**src/rtl/prio_encoder_rr.sv**
```systemverilog
// Registered N-to-log2(N) priority encoder with valid/ready handshake.
// Fixed mode: the highest set index wins. Round-robin mode: a rotating start pointer searches downward.
module prio_encoder_rr #(
    parameter int WIDTH   = 8,
    parameter int IDX_W   = $clog2(WIDTH),
    parameter int RR_MODE = 0
) (
    input  logic             clk,
    input  logic             rst_n,
    input  logic [WIDTH-1:0] req_i,
    input  logic             req_valid_i,
    output logic             req_ready_o,
    output logic [IDX_W-1:0] idx_o,
    output logic [WIDTH-1:0] grant_o,
    output logic             none_o,
    output logic             out_valid_o,
    input  logic             out_ready_i
);

    localparam logic [IDX_W-1:0] TOP_IDX = IDX_W'(WIDTH - 1);

    // Walk downward from start, wrapping modulo WIDTH, and take the first set bit.
    // The result is {hit, index}. A start of TOP_IDX reproduces fixed priority.
    function automatic logic [IDX_W:0] search_down(input logic [WIDTH-1:0] req,
                                                   input logic [IDX_W-1:0] start);
        logic [IDX_W-1:0] pos;
        logic [IDX_W-1:0] win;
        logic             hit;
        win = '0;
        hit = 1'b0;
        for (int i = 0; i < WIDTH; i++) begin
            pos = start - IDX_W'(i);
            if (!hit && req[pos]) begin
                win = pos;
                hit = 1'b1;
            end
        end
        return {hit, win};
    endfunction

    function automatic logic [WIDTH-1:0] onehot(input logic [IDX_W-1:0] idx, input logic hit);
        return hit ? (WIDTH'(1) << idx) : '0;
    endfunction

    function automatic logic [IDX_W-1:0] next_ptr(input logic [IDX_W-1:0] win);
        return (win == '0) ? TOP_IDX : win - IDX_W'(1);
    endfunction

    logic [IDX_W-1:0] ptr;
    logic [IDX_W-1:0] start_p0;
    logic [IDX_W:0]   found_p0;
    logic [IDX_W-1:0] win_p0;
    logic             hit_p0;
    logic             cap_p0;

    logic [IDX_W-1:0] idx_p1;
    logic [WIDTH-1:0] grant_p1;
    logic             none_p1;
    logic             vld_p1;

    // Stage 0: combinational search on the incoming vector
    assign start_p0    = (RR_MODE != 0) ? ptr : TOP_IDX;
    assign found_p0    = search_down(req_i, start_p0);
    assign win_p0      = found_p0[IDX_W-1:0];
    assign hit_p0      = found_p0[IDX_W];
    assign req_ready_o = !vld_p1 || out_ready_i;
    assign cap_p0      = req_valid_i && req_ready_o;

    // Stage 1: one-entry output register; capture may coincide with drain
    always_ff @(posedge clk or negedge rst_n) begin
        if (!rst_n) begin
            vld_p1   <= 1'b0;
            idx_p1   <= '0;
            grant_p1 <= '0;
            none_p1  <= 1'b0;
            ptr      <= TOP_IDX;
        end else begin
            if (cap_p0) begin
                vld_p1   <= 1'b1;
                idx_p1   <= win_p0;
                grant_p1 <= onehot(win_p0, hit_p0);
                none_p1  <= !hit_p0;
                if (hit_p0) begin
                    ptr <= next_ptr(win_p0);
                end
            end else if (out_ready_i) begin
                vld_p1 <= 1'b0;
            end
        end
    end

    assign idx_o       = idx_p1;
    assign grant_o     = grant_p1;
    assign none_o      = none_p1;
    assign out_valid_o = vld_p1;

endmodule
```
**config.mk**
```make
export PLATFORM = ihp-sg13g2
export DESIGN_NAME = prio_encoder_rr
export DESIGN_NICKNAME = d
export VERILOG_FILES = /design/src/rtl/prio_encoder_rr.sv
export SDC_FILE = /design/constraint.sdc
export NUM_CORES = 1
export LEC_CHECK = 0
export BUFFER_PORTS_ARGS = -buffer_cell sg13g2_buf_2
export CAP_MARGIN = 40
export CORE_AREA = 35 35 98 101
export CTS_CLUSTER_DIAMETER = 30
export DETAILED_ROUTE_END_ITERATION = 12
export DIE_AREA = 0 0 133 136
export PLACE_DENSITY = 0.64
export SETUP_SLACK_MARGIN = 0.4
export SLEW_MARGIN = 20
export SYNTH_ARGS = -nofsm -noshare
export SYNTH_HDL_FRONTEND = slang
export SYNTH_SLANG_ARGS = --single-unit
export TNS_END_PERCENT = 50
```
**constraint.sdc**
```tcl
create_clock -name clk -period 0.8 [get_ports clk]
set_input_delay 0.12 -clock clk [delete_from_list [all_inputs] [get_ports clk]]
set_output_delay 0.12 -clock clk [all_outputs]
set_load 0.02 [all_outputs]
```
Word level (Yosys, flattened, before mapping) --
Index checks and enable logic that the tools add are counted.
Storage, ports and cells: register bits 13
Cells by class: shift-type cells 1, multiplexer cells 19, reductions and logical operators 19
Operators by type and width (number):
- 3-bit 2-to-1 mux | 8
- 1-bit 2-to-1 mux | 10
- 1-bit zero test | 9
- 1-bit logical AND | 8
- 8-bit 2-to-1 mux | 1
- 1-bit by 3-bit << shifter with 8-bit output, first input constant | 1
- 2-bit nonzero test | 1
- 1-bit logical OR | 1

Longest topological paths before layout --
Gate-level depths: netlist (run 1).
depth in word-level cells 24, mapped depth 5

Worst setup path before layout (run 1) --
Ideal clock, no wire load.
kind register to register, from reg vld_p1 (netlist: out_valid_o), to reg grant_p1[2] (netlist: grant_o[2]), library setup time 0.122 ns, arrival time 0.787 ns, data required time 0.678 ns, path slack -0.109 ns, stages on the path, launching flop included 6, period minus slack after synthesis 0.909 ns, cells stage by stage dfrbpq_1 > nor2b_2 > inv_4 > nand2_2 > buf_8 > mux2_1
On the way: longest elaborated chain between the ends 3
Ends and longest elaborated chain:
- from (decl) | RTL line 59 | logic vld_p1;
- from (signal assigned) | RTL line 72 | vld_p1 <= 1'b0;
- from (signal assigned) | RTL line 79 | vld_p1 <= 1'b1;
- from (signal assigned) | RTL line 87 | vld_p1 <= 1'b0;
- 1-bit zero test | RTL line 66 | assign req_ready_o = !vld_p1 || out_ready_i;
- 1-bit logical OR | RTL line 66
- via req_ready_o | RTL line 12 | output logic req_ready_o,
- 1-bit logical AND | RTL line 67 | assign cap_p0 = req_valid_i && req_ready_o;
- to (signal assigned) | RTL line 81 | grant_p1 <= onehot(win_p0, hit_p0);
- to (decl) | RTL line 57 | logic [WIDTH-1:0] grant_p1;
The timed path passes the listed nets, and every way through them passes these cells. A chain may end at the register's enable or synchronous reset.

Final worst setup path (run 1) --
from reg vld_p1 (netlist: out_valid_o), to reg grant_p1[6] (netlist: grant_o[6])
On the way: longest elaborated chain between the ends 3
Ends and longest elaborated chain (RTL line):
- 1-bit zero test | 66
- 1-bit logical OR | 66
- 1-bit logical AND | 67
Every way passes these cells.

==> reports/metrics.yaml, run 1 <==
sta:
  fin_crit_ns: 0.785
  setup_viol: 0
  slew_headroom: 0.942
  max_freq_ghz: 1.27
  setup_ws_ns: 0.0145
  hold_viol_final: 0
  post-route-period-util: 0.982
  fin_setup_tns_ns: 0
  fin_skew_ns: 0.0148
  maxSlewViolCount: 0
  drv_fanout: 0
  rsz0062_at_grt: "true"
  worst-slew-pin-transition_ns: 0.145
synthesis:
  syn_area_per_cell_um2: 19.6
  synth_mux_area_frac: 0.100
  synth_top_cell_by_area: "dfrbpq_1"
  synth_area_leaders: "dfrbpq_1 (57%), o21ai_1 (9.7%), mux2_1 (6.5%)"
  ys_seq_area_frac: 0.569
  synth_comb_area_leader: "simple AND/OR/NAND/NOR gates"
  synth_nets: 69
  synth.ff_latch_count: 13
  synth_compound_area_frac: 0.107
  yosys_warnings: 1
  ys_types: 19
  yosys.area.top_type_share: 0.569
  postSynthCellCount: 57
  synth-simple-area-share: 0.173
  synth-xor-area-share: 0
  synth_area_um2: 1120
place:
  placedCellCount: 91
  dp_hpwl_um: 2500
  io_buffers: 25
  gp_congestion: 0.508
  place_ws_ns: -0.0413
grt:
  antenna_found_initial: 0
  grt_pass1_vias: 563
  grt_pass1_wl_um: 4150
  grt_overflow: 0
  grt_max_degree: 9
  gr-usage-all-layers: 0.0219
worst_setup_path:
  crit_type: "register to register"
  crit_slowest_cell: "dfrbpq_2"
  path_delay_family: "flip-flops"
  required_ns: 0.87
  critPathMaxFanout: 6
  cp_cell_sequence: "nor2b_2 -> inv_4 -> nand2_2 -> buf_8 -> mux2_2"
  cp-startpoint: "out_valid_o$_DFFE_PN0P_"
  endpoint_kind: "register"
  max_stage_delay_ns: 0.21
  cp.arrival_ns: 0.86
  start_kind: "register"
  critical_path_buf_inv_count: 2
  reg2reg_from: "out_valid_o$_DFFE_PN0P_"
detailed_routing:
  wirelength_um: 2960
  wl_metal2_um: 1350
  post-route-drc-count: 0
  top_layer: "Metal4"
  metal4_length_um: 36
  viasPerCell: 5.68
  dr_wl_metal3_um: 1570
  drt_iter0_drc: 12
  drtAntennaViolNets: 0
  first_pass_iters: 4
  via_count: 551
  wire_per_inst_um: 30.5
layout:
  area_growth_pct: 43.8
  instances_no_fill: 97
  final_nets: 110
  n_antenna_cell: 0
  nFillCells: 237
  multi_input_area_um2: 437
  final_core_util: 0.423
  regArea_um2: 646
  drive_gt1_frac: 0.474
clocking:
  ctsRootBufferMaster: "buf_2"
  h-tree-depth: 1
  clk_pin_slew_ns: 0.09
  tritoncts: "done"
  cts.sinks: 13
  cts_buffer_depth: 2
  clock_latency_ns: 0.18
  cts_buffers: 3
floorplan:
  core_um2: 3800
  initial_core_util: 0.294
  ios: 26
  dieWidth_um: 133
  rows: 16
  taps: 0
  dieArea_um2: 18100
  die_h_um: 136
power:
  power.density_nw_per_um2: 850
  leakage_nw: 148
  max-vdd-ir-drop_uv: 2890
run_status:
  status: "complete, no violations"
flow_run:
  cap_violations: 0
worst_hold_path:
  hold_path_class: "input port to register"
  min-delay-start: "req_i[0]"
==> worst min-delay path: cells and delay by family <==
| kind | cells | cell delay, ns |
|---|---|---|
| and+or+nand+nor | 1 | 0.04 |
| buffers and inverters | 1 | 0.06 |
| AOI/OAI and AO/OA | 1 | 0.06 |
==> sequential cells by signal, summed over array words and instances, names as in the netlist <==
register	flops
grant_o	8
idx_o	3
out_valid_o	1
none_o	1
==> synthesized netlist by cell type (all sizes together) <==
cell type	count
nor4	3
dfrbpq	13
a22oi	1
nor3	2
inv	5
nor2b	4
mux2	6
buf	1
or4	1
nand2	4
o21ai	12
nand3	2
nor2	2
nand3b	1
==> timing repair <==
action	in CTS	in global routing
setup endpoints to repair	27	27
pin swaps	2	1
setup buffers	2	0
gates resized for setup	3	12
hold buffers	0	0
endpoints found under the hold margin	0	0
==> power breakdown <==
part           switching, mW  internal, mW
Clock                  0.136        0.0794
Combinational          0.103         0.123
Sequential            0.0176         0.908
==> path summary, 6_finish.rpt <==
check | to | slack (ns) | depth (start not counted)
max in group asynchronous | grant_o[0]$_DFFE_PN0P_ | 0.43 | 2
hold / removal | grant_o[0]$_DFFE_PN0P_ | 0.13 | 3
setup reg to reg | grant_o[6]$_DFFE_PN0P_ | 0.01 | 5
hold reg to reg | grant_o[3]$_DFFE_PN0P_ | 0.31 | 2
min in group asynchronous | none_o$_DFFE_PN0P_ | 0.19 | 1
setup / recovery | grant_o[6]$_DFFE_PN0P_ | 0.01 | 5
==> cells in the final DEF, fill, tap and decap left out, drive strengths merged <==
cell type  Yosys  layout
nand3b         1       1
nor4           3       3
or4            1       1
nand3          2       2
dfrbpq        13      13
o21ai         12      12
buf            1      40
nor2b          4       4
mux2           6       6
nand2          4       4
nor2           2       2
nor3           2       2
inv            5       6
a22oi          1       1
==> layer usage <==
| metal | up-vias | GRT usage |
|---|---|---|
| Metal2 | 248 | 0.0464 |
| Metal4 | 0 | 0 |
| Metal3 | 10 | 0.0414 |
| Metal5 | - | 0 |
| Metal1 | 293 | - |
==> layout make-up <==
type                       instances  area share
clock buffer                       3      0.0169
sequential                        13       0.401
clock inverter                     1     0.00338
inverter                           5      0.0203
timing repair buffer              37       0.286
multi-input combinational         38       0.272
==> cells by family after synthesis <==
logic type / Yosys count
DFF: 13
AOI/OAI and AO/OA: 13
buffers and inverters: 6
muxes: 6
and+or+nand+nor: 19
==> through the flow <==
| stage | power, mW | instance area [µm²] | hold slack (ns) |
|---|---|---|---|
| after floorplan | 1.02 | 1120 | 0.217 |
| after global placement | 1.12 | 1400 | 0.283 |
| after detailed placement | 1.12 | 1400 | 0.283 |
| after CTS | 1.34 | 1500 | 0.130 |
| after global routing | 1.41 | 1610 | 0.134 |
| final | 1.37 | 1610 | 0.132 |
No activity file was read; power rests on OpenSTA's default activity.
==> inputs of run 2 (changes only) <==
Settings changed: PLACE_DENSITY 0.64 to default, RECOVER_POWER from default to 50.
==> run 2 against run 1 <==
  * Wire length down 0.78%
  * Non-clock buffer count unchanged
  * Worst setup slack worse by 0.0057 ns
  * Clock power down 3%
  * Sequential cell count unchanged
  * Sequential power down 0.5%
  * Utilization down 1.5 points
  * First-iteration DRC count down 25%
  * Final cell count unchanged
  * Global-route usage about the same
  * Sequential share of layout area up 1.4 points
==> reports/metrics.yaml, run 2 (same netlist as run 1, synthesis figures left out) <==
detailed_routing:
  wirelength_um: 2940
  wl_metal2_um: 1400
  drtAntennaViolNets: 0
  viasPerCell: 5.70
  wire_per_inst_um: 30.3
  dr_wl_metal3_um: 1520
  drt_iter0_drc: 9
  post-route-drc-count: 0
  metal4_length_um: 13
  first_pass_iters: 2
  top_layer: "Metal4"
  via_count: 553
sta:
  fin_setup_tns_ns: 0
  setup_ws_ns: 0.00879
  drv_fanout: 0
  max_freq_ghz: 1.26
  rsz0062_at_grt: "true"
  fin_crit_ns: 0.791
  maxSlewViolCount: 0
  setup_viol: 0
  post-route-period-util: 0.989
  whs_ns: 0.118
  slew_headroom: 0.910
  hold_viol_final: 0
  worst-slew-pin-transition_ns: 0.227
  fin_skew_ns: 0.0103
grt:
  gr-usage-all-layers: 0.0221
  grt_pass1_vias: 601
  grt_overflow: 0
  grt_max_degree: 8
  antenna_found_initial: 0
  grt_pass1_wl_um: 4200
floorplan:
  initial_core_util: 0.294
  dieWidth_um: 133
  die_h_um: 136
  ios: 26
  rows: 16
  core_um2: 3800
  taps: 0
  dieArea_um2: 18100
worst_setup_path:
  cp_cell_sequence: "nor2b_2 -> inv_4 -> nand2_2 -> buf_8 -> mux2_2"
  endpoint_kind: "register"
  required_ns: 0.87
  path_delay_family: "flip-flops"
  regToRegSetupSlack_ns: 0.009
  cp.arrival_ns: 0.86
  crit_type: "register to register"
  crit_slowest_cell: "dfrbpq_2"
  critPathMaxFanout: 3
  critical_path_buf_inv_count: 2
  start_kind: "register"
  max_stage_delay_ns: 0.21
clocking:
  ctsRootBufferMaster: "buf_2"
  clock_latency_ns: 0.18
  cts_buffer_depth: 2
  tritoncts: "done"
  cts_buffers: 3
  h-tree-depth: 1
  cts.sinks: 13
  clk_pin_slew_ns: 0.08
  hold_buffers: 0
layout:
  area_growth_pct: 38.6
  largest_register_ffs: 8
  layout_commonest_cell: "buf_2"
  nFillCells: 253
  n_antenna_cell: 0
  drive_gt1_frac: 0.423
  final_nets: 110
  final_core_util: 0.408
  final_cell_mix: "buf_2 (24), o21ai_1 (12), buf_1 (10)"
  instances_no_fill: 97
  fin_area_um2: 1550
place:
  dp_hpwl_um: 2430
  placedCellCount: 89
  io_buffers: 25
  gp_congestion: 0.498
  place_ws_ns: -0.0503
  place_area_um2: 1390
power:
  leakage_nw: 147
  power_mw: 1.35
  max-vdd-ir-drop_uv: 4170
  power.density_nw_per_um2: 867
worst_hold_path:
  hold_path_class: "input port to register"
run_status:
  status: "complete, no violations"
flow_run:
  cap_violations: 0
-- run 2: path summary, 6_finish.rpt --
check / from / cells past startpoint / to
worst max-delay path: out_valid_o$_DFFE_PN0P_ / 5 / grant_o[6]$_DFFE_PN0P_
worst min-delay path: req_i[0] / 3 / grant_o[0]$_DFFE_PN0P_
worst max register to register: out_valid_o$_DFFE_PN0P_ / 5 / grant_o[6]$_DFFE_PN0P_
worst min register to register: grant_o[1]$_DFFE_PN0P_ / 2 / grant_o[1]$_DFFE_PN0P_
max in group asynchronous: rst_n / 2 / grant_o[1]$_DFFE_PN0P_
min in group asynchronous: rst_n / 1 / out_valid_o$_DFFE_PN0P_
-- run 2: where the power goes --
| part | internal (mW) | switching, mW |
|---|---|---|
| sequential | 0.907 | 0.0145 |
| combinational | 0.111 | 0.104 |
| clock | 0.0792 | 0.130 |
-- run 2: area by class of cell --
class                           count  area [µm²]  share of cell area
Multi-Input combinational cell     38         437               0.282
Timing Repair Buffer               37         405               0.261
Sequential cell                    13         644               0.415
Clock buffer                        3        27.2              0.0175
Inverter                            5        32.7              0.0211
Clock inverter                      1        5.44             0.00351
-- run 2: worst min-delay path, delay by kind of cell --
kind	cells	cell delay (ns)
buffers and inverters	1	0.06
AO/OA/AOI/OAI	1	0.05
AND/OR/NAND/NOR	1	0.04
-- run 2: timing repair --
action,in CTS,in global routing
resized for setup,2,8
pin swaps,0,0
hold endpoints to repair,0,0
endpoints found under the setup margin,27,27
setup buffers,3,1
-- run 2: routing by layer --
metal / vias to the layer above / track usage
Metal5: - / 0
Metal4: 0 / 0
Metal3: 4 / 0.0424
Metal2: 256 / 0.0464
Metal1: 293 / -
==> inputs of run 3 (changes only) <==
Clock period 0.8 ns to 1 ns, I/O delays scaled along.
==> run 3 against run 2 <==
  * Fmax down 6.3%
  * Worst setup slack better by 0.15 ns
  * Clock power fell by 22%
  * Sequential share of layout area up 3.0 points
  * Die area unchanged
  * Critical path depth is the same
==> reports/metrics.yaml, run 3 (same netlist as run 1, synthesis figures left out) <==
run_status:
  status: "complete, no violations"
clocking:
  cts.sinks: 13
  tritoncts: "done"
  h-tree-depth: 1
  cts_buffer_depth: 2
  ctsRootBufferMaster: "buf_2"
  clock_latency_ns: 0.17
  clk_pin_slew_ns: 0.07
  cts_buffers: 3
floorplan:
  dieWidth_um: 133
  initial_core_util: 0.294
  taps: 0
  die_h_um: 136
  rows: 16
  core_um2: 3800
  dieArea_um2: 18100
  ios: 26
layout:
  area_growth_pct: 28.0
  fin_area_um2: 1430
  final_cell_mix: "buf_2 (20), o21ai_1 (12), dfrbpq_1 (12)"
  regArea_um2: 639
  n_antenna_cell: 0
  drive_gt1_frac: 0.330
  nFillCells: 259
  multi_input_area_um2: 434
  final_core_util: 0.377
  largest_register_ffs: 8
  final_nets: 104
  layout_commonest_cell: "buf_2"
grt:
  gr-usage-all-layers: 0.0213
  busiest_layer: "Metal2"
  gr-usage-metal3: 0.0412
  grt_pass1_wl_um: 4040
  grt_overflow: 0
  metal4_usage: 0
  metal2_usage: 0.0441
  antenna_found_initial: 0
  grt_pass1_vias: 566
  grt_max_degree: 8
sta:
  setup_viol: 0
  post-route-period-util: 0.845
  slew_headroom: 0.904
  max_freq_ghz: 1.18
  drv_fanout: 0
  hold_viol_final: 0
  rsz0062_at_grt: "true"
  worst-slew-pin-transition_ns: 0.241
  fin_setup_tns_ns: 0
  fin_skew_ns: 0.000679
  maxSlewViolCount: 0
  fin_crit_ns: 0.845
detailed_routing:
  viasPerCell: 5.56
  post-route-drc-count: 0
  drt_iter0_drc: 24
  drtAntennaViolNets: 0
  wirelength_um: 2740
  wire_per_inst_um: 30.1
  via_count: 506
  first_pass_iters: 4
power:
  leakage_nw: 152
  max-vdd-ir-drop_uv: 2530
  power_mw: 1.04
  power.density_nw_per_um2: 727
worst_setup_path:
  critPathMaxFanout: 4
  start_kind: "register"
  required_ns: 1.06
  cp.arrival_ns: 0.91
  endpoint_kind: "register"
  max_stage_delay_ns: 0.20
  critical_path_buf_inv_count: 2
  cp_cell_sequence: "nor2b_1 -> inv_4 -> nand2_2 -> buf_8 -> mux2_1"
  path_delay_family: "simple AND/OR/NAND/NOR gates"
  crit_type: "register to register"
  regToRegSetupSlack_ns: 0.16
  crit_slowest_cell: "dfrbpq_2"
place:
  place_area_um2: 1350
  gp_congestion: 0.506
  dp_hpwl_um: 2390
  io_buffers: 25
worst_hold_path:
  hold_path_class: "input port to register"
flow_run:
  cap_violations: 0
-- run 3: path summary, 6_finish.rpt --
| path | from | endpoint | depth (start not counted) |
|---|---|---|---|
| hold / removal | req_i[0] | grant_o[0]$_DFFE_PN0P_ | 3 |
| setup / recovery | out_valid_o$_DFFE_PN0P_ | idx_o[1]$_DFFE_PN0P_ | 5 |
| min in group asynchronous | rst_n | out_valid_o$_DFFE_PN0P_ | 1 |
| hold reg to reg | grant_o[5]$_DFFE_PN0P_ | grant_o[5]$_DFFE_PN0P_ | 2 |
| setup reg to reg | out_valid_o$_DFFE_PN0P_ | idx_o[1]$_DFFE_PN0P_ | 5 |
| max in group asynchronous | rst_n | grant_o[2]$_DFFE_PN0P_ | 2 |
-- run 3: area by class of cell --
cell class	instances	share of cell area
clock buffers	3	0.0190
clock inverters	1	0.00380
inverters	5	0.0228
multi-input cells	38	0.303
flip-flops and latches	13	0.446
repair buffers	31	0.206
-- run 3: worst min-delay path, stage by stage --
cell and delay, ns:
buf_2 0.06, nand3_1 0.04, o21ai_1 0.05
-- run 3: metrics by stage --
| stage | hold WS, ns | worst slack, ns | std cells |
|---|---|---|---|
| after floorplan | 0.247 | 0.135 | 57 |
| after global routing | 0.154 | 0.0988 | 91 |
| after detailed placement | 0.286 | 0.141 | 84 |
| after global placement | 0.283 | 0.151 | 84 |
| final | 0.167 | 0.155 | 91 |
| after CTS | 0.162 | 0.204 | 90 |
-- run 3: repair_timing --
action,4_1_cts,5_1_grt
hold endpoints to repair,0,0
setup buffers,2,1
gates resized for setup,3,1
hold buffers,0,0
endpoints found under the setup margin,26,27
-- run 3: power by group --
part / internal (mW) / switching [mW] / total (mW)
combinational: 0.0662 / 0.0794 / 0.146
clock: 0.0632 / 0.0993 / 0.163
sequential: 0.724 / 0.0100 / 0.734
total: 0.854 / 0.189 / 1.04
-- run 3: metal layers --
metal	wire length [µm]	up-vias
Metal2	1210	219
Metal5	0	-
Metal1	-	283
Metal4	21	0
Metal3	1520	4
